File: config.mk
export PLATFORM = ihp-sg13g2
export DESIGN_NAME = fetch_stage
export DESIGN_NICKNAME = d
export VERILOG_FILES = /design/src/rtl/pipe_pkg.sv /design/src/rtl/if_id_reg.sv /design/src/rtl/fetch_stage.sv
export SDC_FILE = /design/constraint.sdc
export NUM_CORES = 1
export LEC_CHECK = 0
export ABC_AREA = 1
export CORE_ASPECT_RATIO = 0.6
export CORE_UTILIZATION = 25
export DETAILED_ROUTE_END_ITERATION = 8
export DONT_BUFFER_PORTS = 1
export SETUP_SLACK_MARGIN = 0.1
export SYNTH_ARGS = -nofsm -noshare
export SYNTH_HDL_FRONTEND = slang
export SYNTH_SLANG_ARGS = --single-unit
File: constraint.sdc
create_clock -name clk -period 4.6 [get_ports clk]
set_input_delay 1.38 -clock clk [delete_from_list [all_inputs] [get_ports clk]]
set_output_delay 1.38 -clock clk [all_outputs]
set_load 0.005 [all_outputs]
File: src/rtl/pipe_pkg.sv
// Shared pipeline definitions: datapath width, bubble encoding, register field
// positions and the IF/ID bundle carried between the fetch and decode stages.
package pipe_pkg;

    localparam int unsigned XLEN = 64;
    localparam logic [31:0] NOP_INSTR = 32'h0000_0013;

    localparam int unsigned RS1_LSB = 15;
    localparam int unsigned RS1_MSB = 19;
    localparam int unsigned RS2_LSB = 20;
    localparam int unsigned RS2_MSB = 24;

    typedef struct packed {
        logic [XLEN-1:0] pc;
        logic [31:0]     instr;
        logic            valid;
    } if_id_t;

    function automatic if_id_t if_id_bubble(input logic [31:0] nop);
        if_id_t b;
        b.pc    = '0;
        b.instr = nop;
        b.valid = 1'b0;
        return b;
    endfunction

endpackage

File: src/rtl/if_id_reg.sv
// Generic pipeline register: reset and flush load a bubble, hold freezes the
// contents, otherwise the D bundle is captured.
module if_id_reg
    import pipe_pkg::*;
#(
    parameter logic [31:0] NOP_INSTR = pipe_pkg::NOP_INSTR
) (
    input  logic   clk,
    input  logic   reset,
    input  logic   flush,
    input  logic   hold,
    input  if_id_t d,
    output if_id_t q
);

    if_id_t q_d;
    if_id_t q_q;

    always_comb begin
        q_d = q_q;
        if (flush) begin
            q_d = if_id_bubble(NOP_INSTR);
        end else if (!hold) begin
            q_d = d;
        end
    end

    always_ff @(posedge clk) begin
        if (reset) begin
            q_q <= if_id_bubble(NOP_INSTR);
        end else begin
            q_q <= q_d;
        end
    end

    assign q = q_q;

endmodule

File: src/rtl/fetch_stage.sv
// Instruction-fetch stage: PC register, next-PC selection and the IF/ID
// register, honouring hazard-unit stalls and EX-stage redirects.
module fetch_stage #(
    parameter int unsigned XLEN      = pipe_pkg::XLEN,
    parameter logic [XLEN-1:0] RESET_PC = '0,
    parameter logic [31:0] NOP_INSTR = pipe_pkg::NOP_INSTR
) (
    input  logic            clk,
    input  logic            reset,
    input  logic            pc_write,
    input  logic            IF_ID_write,
    input  logic            branch_taken,
    input  logic [XLEN-1:0] branch_target,
    output logic [XLEN-1:0] imem_addr,
    input  logic [31:0]     imem_rdata,
    input  logic            imem_valid,
    output logic [XLEN-1:0] IF_ID_pc,
    output logic [31:0]     IF_ID_instr,
    output logic            IF_ID_valid,
    output logic [4:0]      IF_ID_rs1,
    output logic [4:0]      IF_ID_rs2
);

    import pipe_pkg::*;

    logic [XLEN-1:0] pc_d;
    logic [XLEN-1:0] pc_q;
    logic            stall;
    if_id_t          if_id_d;
    if_id_t          if_id_q;

    // A half-asserted stall pair is treated as a full stall.
    assign stall = !pc_write || !IF_ID_write;

    always_comb begin
        pc_d = pc_q;
        if (branch_taken) begin
            pc_d = {branch_target[XLEN-1:2], 2'b00};
        end else if (!stall && imem_valid) begin
            pc_d = pc_q + XLEN'(4);
        end
    end

    always_ff @(posedge clk) begin
        if (reset) begin
            pc_q <= RESET_PC;
        end else begin
            pc_q <= pc_d;
        end
    end

    always_comb begin
        if_id_d = if_id_bubble(NOP_INSTR);
        if (imem_valid) begin
            if_id_d.pc    = pc_q;
            if_id_d.instr = imem_rdata;
            if_id_d.valid = 1'b1;
        end
    end

    // A redirect flushes even a stalled IF/ID: that instruction is on the wrong path.
    if_id_reg #(
        .NOP_INSTR (NOP_INSTR)
    ) u_if_id_reg (
        .clk   (clk),
        .reset (reset),
        .flush (branch_taken),
        .hold  (stall),
        .d     (if_id_d),
        .q     (if_id_q)
    );

    assign imem_addr   = pc_q;
    assign IF_ID_pc    = if_id_q.pc;
    assign IF_ID_instr = if_id_q.instr;
    assign IF_ID_valid = if_id_q.valid;

    // Bubbles never expose register fields, so the hazard unit cannot stall on them.
    assign IF_ID_rs1 = if_id_q.valid ? if_id_q.instr[RS1_MSB:RS1_LSB] : 5'd0;
    assign IF_ID_rs2 = if_id_q.valid ? if_id_q.instr[RS2_MSB:RS2_LSB] : 5'd0;

endmodule

# Yosys cells after proc, flatten, opt, wreduce, memory -nomap -nowiden
# Cells that the tools add are included.
# totals
ff_bits	161
word_cells	18
# op_classes
add_sub_neg	1
mux	5
reduce_logical	7
# ops
op	count
$mux 64	2
$mux 97	1
$add 64x3->64 const B	1
$mux 5	2
$logic_not 1->1	3
$reduce_bool 2->1	1
$reduce_or 2->1	1
$logic_and 1x1->1	1
$logic_or 1x1->1	1

# Longest topological paths before layout
# Gate-level depths: netlist (run 1).
# depth
word_depth	6
mapped_depth	18
ltp_nobuf	17

# Modules after synthesis
# Synthesis (run 1) repeated with hierarchy kept, for this count alone.
# hier_totals
cells_unflattened	1441
area_unflattened_um2	18109.4
# modules_own_cells
module	n_inst	cells_each	area_per_inst_um2
if_id_reg	1	705	9737.9
fetch_stage	1	736	8371.5

# Worst setup path before layout (run 1)
# No wires, ideal clock.
# synth_path
kind	input to register
startpoint	input IF_ID_write
endpoint	register pc_q[27], in the netlist imem_addr[27]
setup_ns	0.126
arrival_time_ns	2.337
t_required_ns	4.474
slack_ns	2.137
stages	11
path_buffers	3
cell_sequence	nand2_1 -> nor2b_1 -> buf_1 -> inv_1 -> nor2_1 -> buf_1 -> inv_1 -> buf_1 -> a21oi_1 -> o21ai_1 -> a21oi_1
# synth_via
elab_chain_cells	5
# synth_rtl
item	line	text
start: declaration	fetch_stage.sv:11	input logic IF_ID_write,
$logic_not 1->1	fetch_stage.sv:33	assign stall = !pc_write || !IF_ID_write;
$logic_or 1x1->1	fetch_stage.sv:33	
$logic_not 1->1	-	
$logic_and 1x1->1	fetch_stage.sv:39	end else if (!stall && imem_valid) begin
$reduce_bool 2->1 (no line)	-	
end signal: assignment	fetch_stage.sv:48	pc_q <= pc_d;
end: declaration	fetch_stage.sv:27	logic [XLEN-1:0] pc_q;
# No other way between the ends.
# A chain may end at the register's enable or synchronous reset.

# Final worst setup path (run 1)
# layout_path
startpoint	register pc_q[4], in the netlist imem_addr[4]
endpoint	register pc_q[55], in the netlist imem_addr[55]
# layout_via
elab_chain_cells	3
# layout_rtl
item	line	text
$add 64x3->64	fetch_stage.sv:40	pc_d = pc_q + XLEN'(4);
$mux 64	fetch_stage.sv:39	
$mux 64	fetch_stage.sv:37	if (branch_taken) begin
# No other way between the ends. The select of a mux whose other input is x is not followed.

==> key figures, run 1 <==
Global routing
  – Number of global-route vias before repair: 6668
  – First-pass GRT wire length: 55.7 mm
  – Pin count of the biggest net entering global routing: 67
  – Initial antenna violation count: 0
  – Total grt overflow: 0
  – Total Routing Usage GR: 6.80%

Run
  – # Max-Cap Violations: 0

Synthesis
  – Sequential-to-total area share from yosys stat: 55.2%
  – Post-synthesis mux area share: 0%
  – YS warnings: 1
  – Simple-gate share of the synthesized area: 17.6%
  – Avg Cell Area, Syn: 16.0 sq um
  – Largest family of logic cells by synthesized area: compound AO/OA/AOI/OAI gates
  – Seq cells post-synth: 157
  – Compound-Gate Fraction of Synth Area: 19.2%
  – Post-synthesis cell count: 870
  – Post-Syn Area: 0.0139 sq mm
  – XOR/XNOR share of the synthesized area: 1.15%
  – Synth cell types: 28

Timing
  – Final hold vios: 0
  – Least-Margin Pin Slew: 0.438 ns
  – Setup ws final: 1.21 ns
  – Max_slew headroom: 82.5%
  – Max Fclk: 0.295 GHz
  – RSZ-0062 raised after global routing: false
  – Final min period: 3.39 ns
  – Max-fanout violation count: 1
  – Crit share post-route: 73.7%
  – Clk_skew: 0.00667 ns
  – Final setup fails: 0
  – Slew Limit Fails: 0
  – Sum Neg Setup Slack: 0 ns

Worst setup path
  – R2R cell count: 18
  – CP Class: register to register
  – Startpoint types: register
  – Critical path endpoint category: register
  – Largest fanout on the critical path: 7
  – Crit path required time: 4.77 ns
  – WP data arrival: 3.57 ns

CTS
  – Clk sinks: 157
  – Clock transition at path regs: 0.02 ns
  – CTS Buf Count: 49
  – # Post-CTS Setup Buffers: 0
  – Max Root-Sink Buffers: 3
  – CTS Root Cell: buf_16
  – CTS tree: done
  – Clk Latency, worst-skew pair: 0.29 ns
  – Post-CTS Resized: 0
  – H-tree depth: 5
  – Cts hold-fix bufs: 0

Pwr
  – Pwr/cell area: 241 mW/mm^2
  – Leakage power: 2.45 uW
  – Peak supply drop: 3.56 mV

Cells and area
  – Most frequent cells in the layout: dfrbpq_1 (157), tiehi (157), a22oi_1 (148)
  – Nets: 1179
  – Share of post-route cells with drive strength above 1: 6.12%
  – Antenna cells: 0
  – Area growth syn-to-layout: 23.9%
  – Fill cells: 3646

Floorplanning
  – Die X-Extent: 340 microns
  – # rows: 48
  – Top Ports: 273
  – Initial Util: 25.2%
  – # Taps: 0
  – Core Area: 0.0552 sq mm
  – Die Y: 218 microns
  – Die area: 0.0740 sq mm

Worst hold path
  – Number of cells on the worst hold path: 2
  – Worst Hold Class: register to register

Route
  – Vias: 6588
  – Metal2 Wirelength: 19.0 mm
  – Via/cell ratio: 6.11
  – # DRC: 0
  – Avg WL per Cell: 35.9 microns
  – Initial drt markers: 295
  – Detail Route Antenna Nets: 0
  – 1st-pass router iterations: 5
  – DR WL Metal4: 540 microns
  – Metal3 Wirelength: 19.1 mm
  – DRT Wirelength: 38.7 mm

Status
  – Violated checks: max-fanout violations
  – Outcome: finished, violations left

Placement
  – DP HPWL: 30.2 mm
  – GPL Wtd Cong: 0.558
  – Dpl ws: 1.13 ns
  – IO buf count: 0
worst max-delay path: stages, from the launching register on:
cell	delay, ns
dfrbpq_1	0.27
inv_1	0.09
nor3_2	0.19
nand4_1	0.26
nor3_2	0.17
nand4_1	0.11
buf_1	0.15
nor3_2	0.20
nand4_1	0.23
nor3_2	0.17
nand3_1	0.23
nor3_2	0.22
nand3_1	0.39
nor3_1	0.27
nand3_1	0.12
nand2_1	0.05
nand2_1	0.05
nor2b_1	0.06
nor2b_1	0.03
flip-flops by register name (all words and copies together) (netlist names):
name	cells
imem_addr	62
u_if_id_reg.q	95
metrics by stage:
stage               instances  total power (uW)  area, sq um  hold slack (ns)  util, %
CTS                      1078              4190        17300            0.335     31.3
detailed placement       1026              2050        15000            0.327     27.2
global placement         1026              2050        15000            0.326     27.2
finish                   1078              4160        17300            0.329     31.3
global route             1078              4280        17300            0.349     31.3
floorplan                1029              2020        15100            0.292        -
cells by family after synthesis:
| group | Yosys count |
|---|---|
| simple gates | 294 |
| compound gates | 263 |
| flops | 157 |
| buf+inv | 143 |
| xor+xnor | 11 |
| other cells | 2 |
Yosys cell counts:
cell type  count  share of area (%)
a21o_1         6               0.55
a21oi_1       79                5.1
a221oi_1       1               0.10
a22oi_1      148                 12
and2_1         1              0.065
buf_1         63                3.3
buf_4          1               0.10
buf_8          2               0.34
dfrbpq_1     157                 55
inv_1         75                2.9
inv_2          2               0.10
nand2_1       66                3.4
nand2_2        2               0.16
nand2b_1      12               0.78
nand3_1       33                2.1
nand3b_1       8               0.73
nand4_1        9               0.70
nor2_1       127                6.6
nor2_2         1              0.078
nor2b_1        7               0.46
nor3_1        13               0.85
nor3_2        10                1.2
nor4_1         5               0.39
o21ai_1       29                1.9
tiehi          1              0.052
tielo          1              0.052
xnor2_1        8               0.83
xor2_1         3               0.31
per-layer routing:
metal	track usage, %	vias up	share of wire [%]
Metal2	15.0	3075	49
Metal1	-	3415	-
Metal3	12.3	96	49
Metal4	0.0867	2	1.4
Metal5	0	-	0.15
final timing paths:
kind                     from                to  slack, ns
max              imem_addr[4]     imem_addr[55]       1.21
min          u_if_id_reg.q[1]  u_if_id_reg.q[1]       0.33
min reg2reg  u_if_id_reg.q[1]  u_if_id_reg.q[1]       0.33
max reg2reg      imem_addr[4]     imem_addr[55]       1.21
where the power goes:
| part | switching, uW | internal, uW | total (uW) |
|---|---|---|---|
| Sequential | 40.2 | 1890 | 1930 |
| Clock | 571 | 1540 | 2120 |
| Combinational | 76.7 | 34.3 | 111 |
| Total | 688 | 3470 | 4160 |
layout make-up:
class / count / area (sq um) / share of cell area [%]
clock buffers: 49 / 2220 / 12.9
clock inverters: 3 / 16.3 / 0.0945
inverters: 77 / 423 / 2.45
multi-input cells: 568 / 5290 / 30.6
flip-flops and latches: 157 / 7690 / 44.5
tie cells: 161 / 1170 / 6.76
repair buffers: 63 / 461 / 2.67
Power figures use the tool's default switching activity.
==> run 2, diff against run 1 <==
Clock period 4.6 ns to 3.2 ns, I/O delays scaled along.
==> key figures, run 2 (synthesized netlist as in run 1, its figures left out) <==
Timing
  – Least-Margin Pin Slew: 0.273 ns
  – Clk_skew: 0.0223 ns
  – Setup ws final: 0.400 ns
  – Max Fclk: 0.357 GHz
  – Final setup fails: 0
  – Final min period: 2.80 ns
  – Sum Neg Setup Slack: 0 ns
  – Max-fanout violation count: 1
  – RSZ-0062 raised after global routing: false
  – Max_slew headroom: 89.1%
  – Crit share post-route: 87.5%
  – Final hold vios: 0
  – Slew Limit Fails: 0

Pwr
  – Leakage power: 2.45 uW
  – Peak supply drop: 6.50 mV
  – Pwr/cell area: 341 mW/mm^2

Placement
  – IO buf count: 0
  – Dpl ws: -0.122 ns
  – GPL Wtd Cong: 0.558
  – DP HPWL: 30.3 mm
  – Dpl cells: 1036

Floorplanning
  – # Taps: 0
  – Die area: 0.0740 sq mm
  – Die Y: 218 microns
  – # rows: 48
  – Die X-Extent: 340 microns
  – Initial Util: 25.2%
  – Core Area: 0.0552 sq mm
  – Top Ports: 273

Status
  – Outcome: finished, violations left
  – Violated checks: max-fanout violations

Worst setup path
  – Crit path cell chain: nand2_2, nor3_2, nand4_1, nor3_2, buf_1, nand2_1, nor2_1, nand3_1, nor2_1, nand2_1, nor2_1, nand2_1, nor3_2, nand4_1, nor3_1, nand4_1, nand3_1, a21oi_1
  – Startpoint types: register
  – CP max stage delay: 0.23 ns
  – CP Class: register to register
  – WP data arrival: 2.97 ns
  – Crit path required time: 3.37 ns
  – Largest fanout on the critical path: 4
  – Critical path endpoint category: register
  – Critical path's slowest cell: nor2_1

Global routing
  – Number of global-route vias before repair: 6971
  – Global Route Metal3 Usage: 12.5%
  – First-pass GRT wire length: 56.4 mm
  – Total Routing Usage GR: 6.80%
  – Pin count of the biggest net entering global routing: 67
  – Metal4 Usage GRT: 0.0751%
  – Top Usage Layer GRT: Metal2
  – Total grt overflow: 0
  – Grt Metal2 use: 14.9%
  – Initial antenna violation count: 0

Cells and area
  – Area growth syn-to-layout: 26.0%
  – Largest register FFs: 95
  – Post-route insts no fill: 1109
  – Nets: 1210
  – Antenna cells: 0
  – Most common cell after layout, fill and taps aside: tiehi
  – Most frequent cells in the layout: tiehi (157), dfrbpq_1 (156), a22oi_1 (148)
  – Fill cells: 3604
  – Share of post-route cells with drive strength above 1: 6.85%

Route
  – 1st-pass router iterations: 4
  – Avg WL per Cell: 34.9 microns
  – Via/cell ratio: 6.09
  – # DRC: 0
  – Vias: 6756
  – DRT Wirelength: 38.8 mm
  – Initial drt markers: 302
  – Detail Route Antenna Nets: 0

CTS
  – H-tree depth: 5
  – Clk sinks: 157
  – Max Root-Sink Buffers: 3
  – CTS tree: done
  – CTS Root Cell: buf_16
  – Clk Latency, worst-skew pair: 0.30 ns
  – Clock transition at path regs: 0.02 ns
  – CTS Buf Count: 49

Run
  – # Max-Cap Violations: 0

Worst hold path
  – Worst Hold Class: register to register
run 2: timing repair:
item / 4_1_cts / 5_1_grt
setup buffers: 4 / 17
hold buffers: 0 / 0
pin swaps: 4 / 14
setup endpoints to repair: 12 / 15
resized for setup: 0 / 3
run 2: final timing paths:
check / end / slack, ns / cells past startpoint / from
worst min-delay path: u_if_id_reg.q[71] / 0.33 / 2 / u_if_id_reg.q[71]
worst max-delay path: imem_addr[44] / 0.40 / 18 / imem_addr[3]
worst max register to register: imem_addr[44] / 0.40 / 18 / imem_addr[3]
worst min register to register: u_if_id_reg.q[71] / 0.33 / 2 / u_if_id_reg.q[71]
run 2: critical path: cells and delay by family (launching register included):
kind,cells,cell delay [ns]
buf+inv,1,0.11
simple gates,16,2.34
flops,1,0.19
compound gates,1,0.06
run 2: per-layer routing:
metal   share of wire [%]  up-vias  routed length (microns)
Metal5             0.0052        -                        2
Metal4                1.5        2                      563
Metal3                 50      109                    19200
Metal2                 49     3166                    19000
Metal1                  -     3479                        -
run 2: report_power, final:
part,switching [uW],internal [uW]
clock network,822,2220
registers,52.9,2720
logic,117,51.6
total,992,4990
run 2: area by class of cell:
cell class	instances	area, sq um	area share (%)
sequential	157	7690	43.8
multi-input combinational	568	5310	30.2
clock buffer	49	2220	12.7
tie	161	1170	6.65
timing repair buffer	94	735	4.18
inverter	77	423	2.41
clock inverter	3	16.3	0.0930
run 2: per-stage QoR:
step           area [sq um]  util (%)  total power (uW)  hold slack (ns)
2_1_floorplan         15100         -              2900            0.292
3_3_place_gp          15100      27.4              2950            0.327
3_5_place_dp          15100      27.4              2960            0.330
4_1_cts               17400      31.5              6020            0.337
5_1_grt               17600      31.8              6140            0.298
6_report              17600      31.8              5980            0.330
==> run 3, diff against run 2 <==
Settings changed: CELL_PAD_IN_SITES_DETAIL_PLACEMENT from default to 0, CELL_PAD_IN_SITES_GLOBAL_PLACEMENT from default to 1, PLACE_DENSITY_LB_ADDON from default to 0.1.
==> key figures, run 3 (synthesized netlist as in run 1, its figures left out) <==
Status
  – Outcome: finished, violations left
  – Violated checks: max-fanout violations

Timing
  – Crit share post-route: 86.4%
  – Max Fclk: 0.362 GHz
  – Setup ws final: 0.437 ns
  – Final setup fails: 0
  – RSZ-0062 raised after global routing: true
  – Clk_skew: 0.00538 ns
  – Max_slew headroom: 84.3%
  – Final hold vios: 0
  – Final min period: 2.76 ns
  – Max-fanout violation count: 1
  – Slew Limit Fails: 0
  – WHS: 0.330 ns
  – Least-Margin Pin Slew: 0.394 ns

Route
  – Vias: 6624
  – Detail Route Antenna Nets: 0
  – # DRC: 0
  – Metal2 Wirelength: 19.7 mm
  – 1st-pass router iterations: 4
  – Via/cell ratio: 6.01
  – Avg WL per Cell: 36.2 microns
  – DR WL Metal4: 78 microns
  – Initial drt markers: 221
  – Metal3 Wirelength: 20.1 mm
  – DRT Wirelength: 39.9 mm
  – Top layer in use: Metal4

Cells and area
  – Area growth syn-to-layout: 25.5%
  – Largest register FFs: 95
  – Share of post-route cells with drive strength above 1: 6.62%
  – Most frequent cells in the layout: dfrbpq_1 (157), tiehi (157), a22oi_1 (148)
  – Nets: 1203
  – Fin area: 0.0175 sq mm
  – Antenna cells: 0

Worst setup path
  – CP max stage delay: 0.25 ns
  – Critical path endpoint category: register
  – CP dominant cell by count: nor3_2
  – Crit path required time: 3.37 ns
  – Crit path cell chain: nand2_2, nor3_2, nand4_1, nor3_2, nand4_1, buf_4, nor3_2, nand3_1, buf_4, nor3_2, buf_2, nand4_1, nor3_2, nand2_1, nor2_2, nand2_2, o21ai_1, nand3b_1, a21oi_1
  – Critical path's slowest cell: dfrbpq_1
  – Largest fanout on the critical path: 5
  – Crit path from: imem_addr[3]
  – RR Startpoint: imem_addr[3]
  – WP data arrival: 2.93 ns
  – Crit path buf inv count: 3
  – CP Class: register to register
  – Delay-heaviest family, CP: simple AND/OR/NAND/NOR gates
  – Startpoint types: register

CTS
  – H-tree depth: 5
  – CTS tree: done
  – Max Root-Sink Buffers: 3
  – Clock transition at path regs: 0.02 ns
  – CTS Buf Count: 49
  – CTS Root Cell: buf_16
  – Clk Latency, worst-skew pair: 0.29 ns
  – Clk sinks: 157

Floorplanning
  – Initial Util: 25.2%
  – # Taps: 0
  – Die X-Extent: 340 microns
  – Die area: 0.0740 sq mm
  – # rows: 48
  – Top Ports: 273
  – Die Y: 218 microns
  – Core Area: 0.0552 sq mm

Pwr
  – Pwr/cell area: 342 mW/mm^2
  – Leakage power: 2.43 uW
  – Total power: 5980 uW
  – Peak supply drop: 2.66 mV

Placement
  – DP HPWL: 31.0 mm
  – IO buf count: 0
  – GPL Wtd Cong: 0.513
  – Placed cell area: 0.0151 sq mm
  – Dpl ws: -0.0711 ns

Worst hold path
  – Worst Hold Class: register to register
  – Hold path startpoint: u_if_id_reg.q[66]

Global routing
  – Total grt overflow: 0
  – Pin count of the biggest net entering global routing: 67
  – First-pass GRT wire length: 57.3 mm
  – Initial antenna violation count: 0
  – Total Routing Usage GR: 7.01%
  – Number of global-route vias before repair: 7011

Run
  – # Max-Cap Violations: 0
run 3: final timing paths:
check	end	slack (ns)	cells past startpoint
max	imem_addr[58]	0.44	19
min reg2reg	u_if_id_reg.q[66]	0.33	2
min	u_if_id_reg.q[66]	0.33	2
max reg2reg	imem_addr[58]	0.44	19
run 3: layout make-up:
| type | count | area (sq um) |
|---|---|---|
| fillers | 3700 | 37700 |
| flip-flops and latches | 157 | 7690 |
| multi-input cells | 568 | 5320 |
| clock buffers | 49 | 2220 |
| tie cells | 161 | 1170 |
| repair buffers | 87 | 651 |
| inverters | 77 | 423 |
| clock inverters | 3 | 16.3 |
run 3: worst reg2reg max path, stage by stage (launching register included):
cell and delay [ns]:
dfrbpq_1 0.25, nand2_2 0.12, nor3_2 0.15, nand4_1 0.21
nor3_2 0.14, nand4_1 0.14, buf_4 0.11, nor3_2 0.12
nand3_1 0.11, buf_4 0.11, nor3_2 0.06, buf_2 0.12
nand4_1 0.19, nor3_2 0.20, nand2_1 0.11, nor2_2 0.10
nand2_2 0.10, o21ai_1 0.13, nand3b_1 0.10, a21oi_1 0.07
run 3: timing repair:
item                       in CTS  in global routing
setup buffers                   5                 10
hold buffers                    0                  0
pin swaps                       5                  5
setup endpoints to repair      11                 20
gates resized for setup         0                  4
run 3: per-layer routing:
layer | GRT usage (%) | vias up
Metal1 | - | 3464
Metal2 | 15.1 | 3132
Metal3 | 13.1 | 28
Metal4 | 0 | 0
Metal5 | 0 | -
run 3: power breakdown:
group | switching [uW] | internal (uW)
registers | 54.2 | 2720
clock network | 821 | 2220
logic | 113 | 50.1
total | 988 | 4990
run 3: through the flow:
step,instances,TNS (ns),utilization (%)
global placement,1035,-0.000900,27.3
global route,1102,0,31.7
CTS,1092,0,31.5
finish,1102,0,31.7
detailed placement,1035,-0.263,27.3
floorplan,1029,0,-
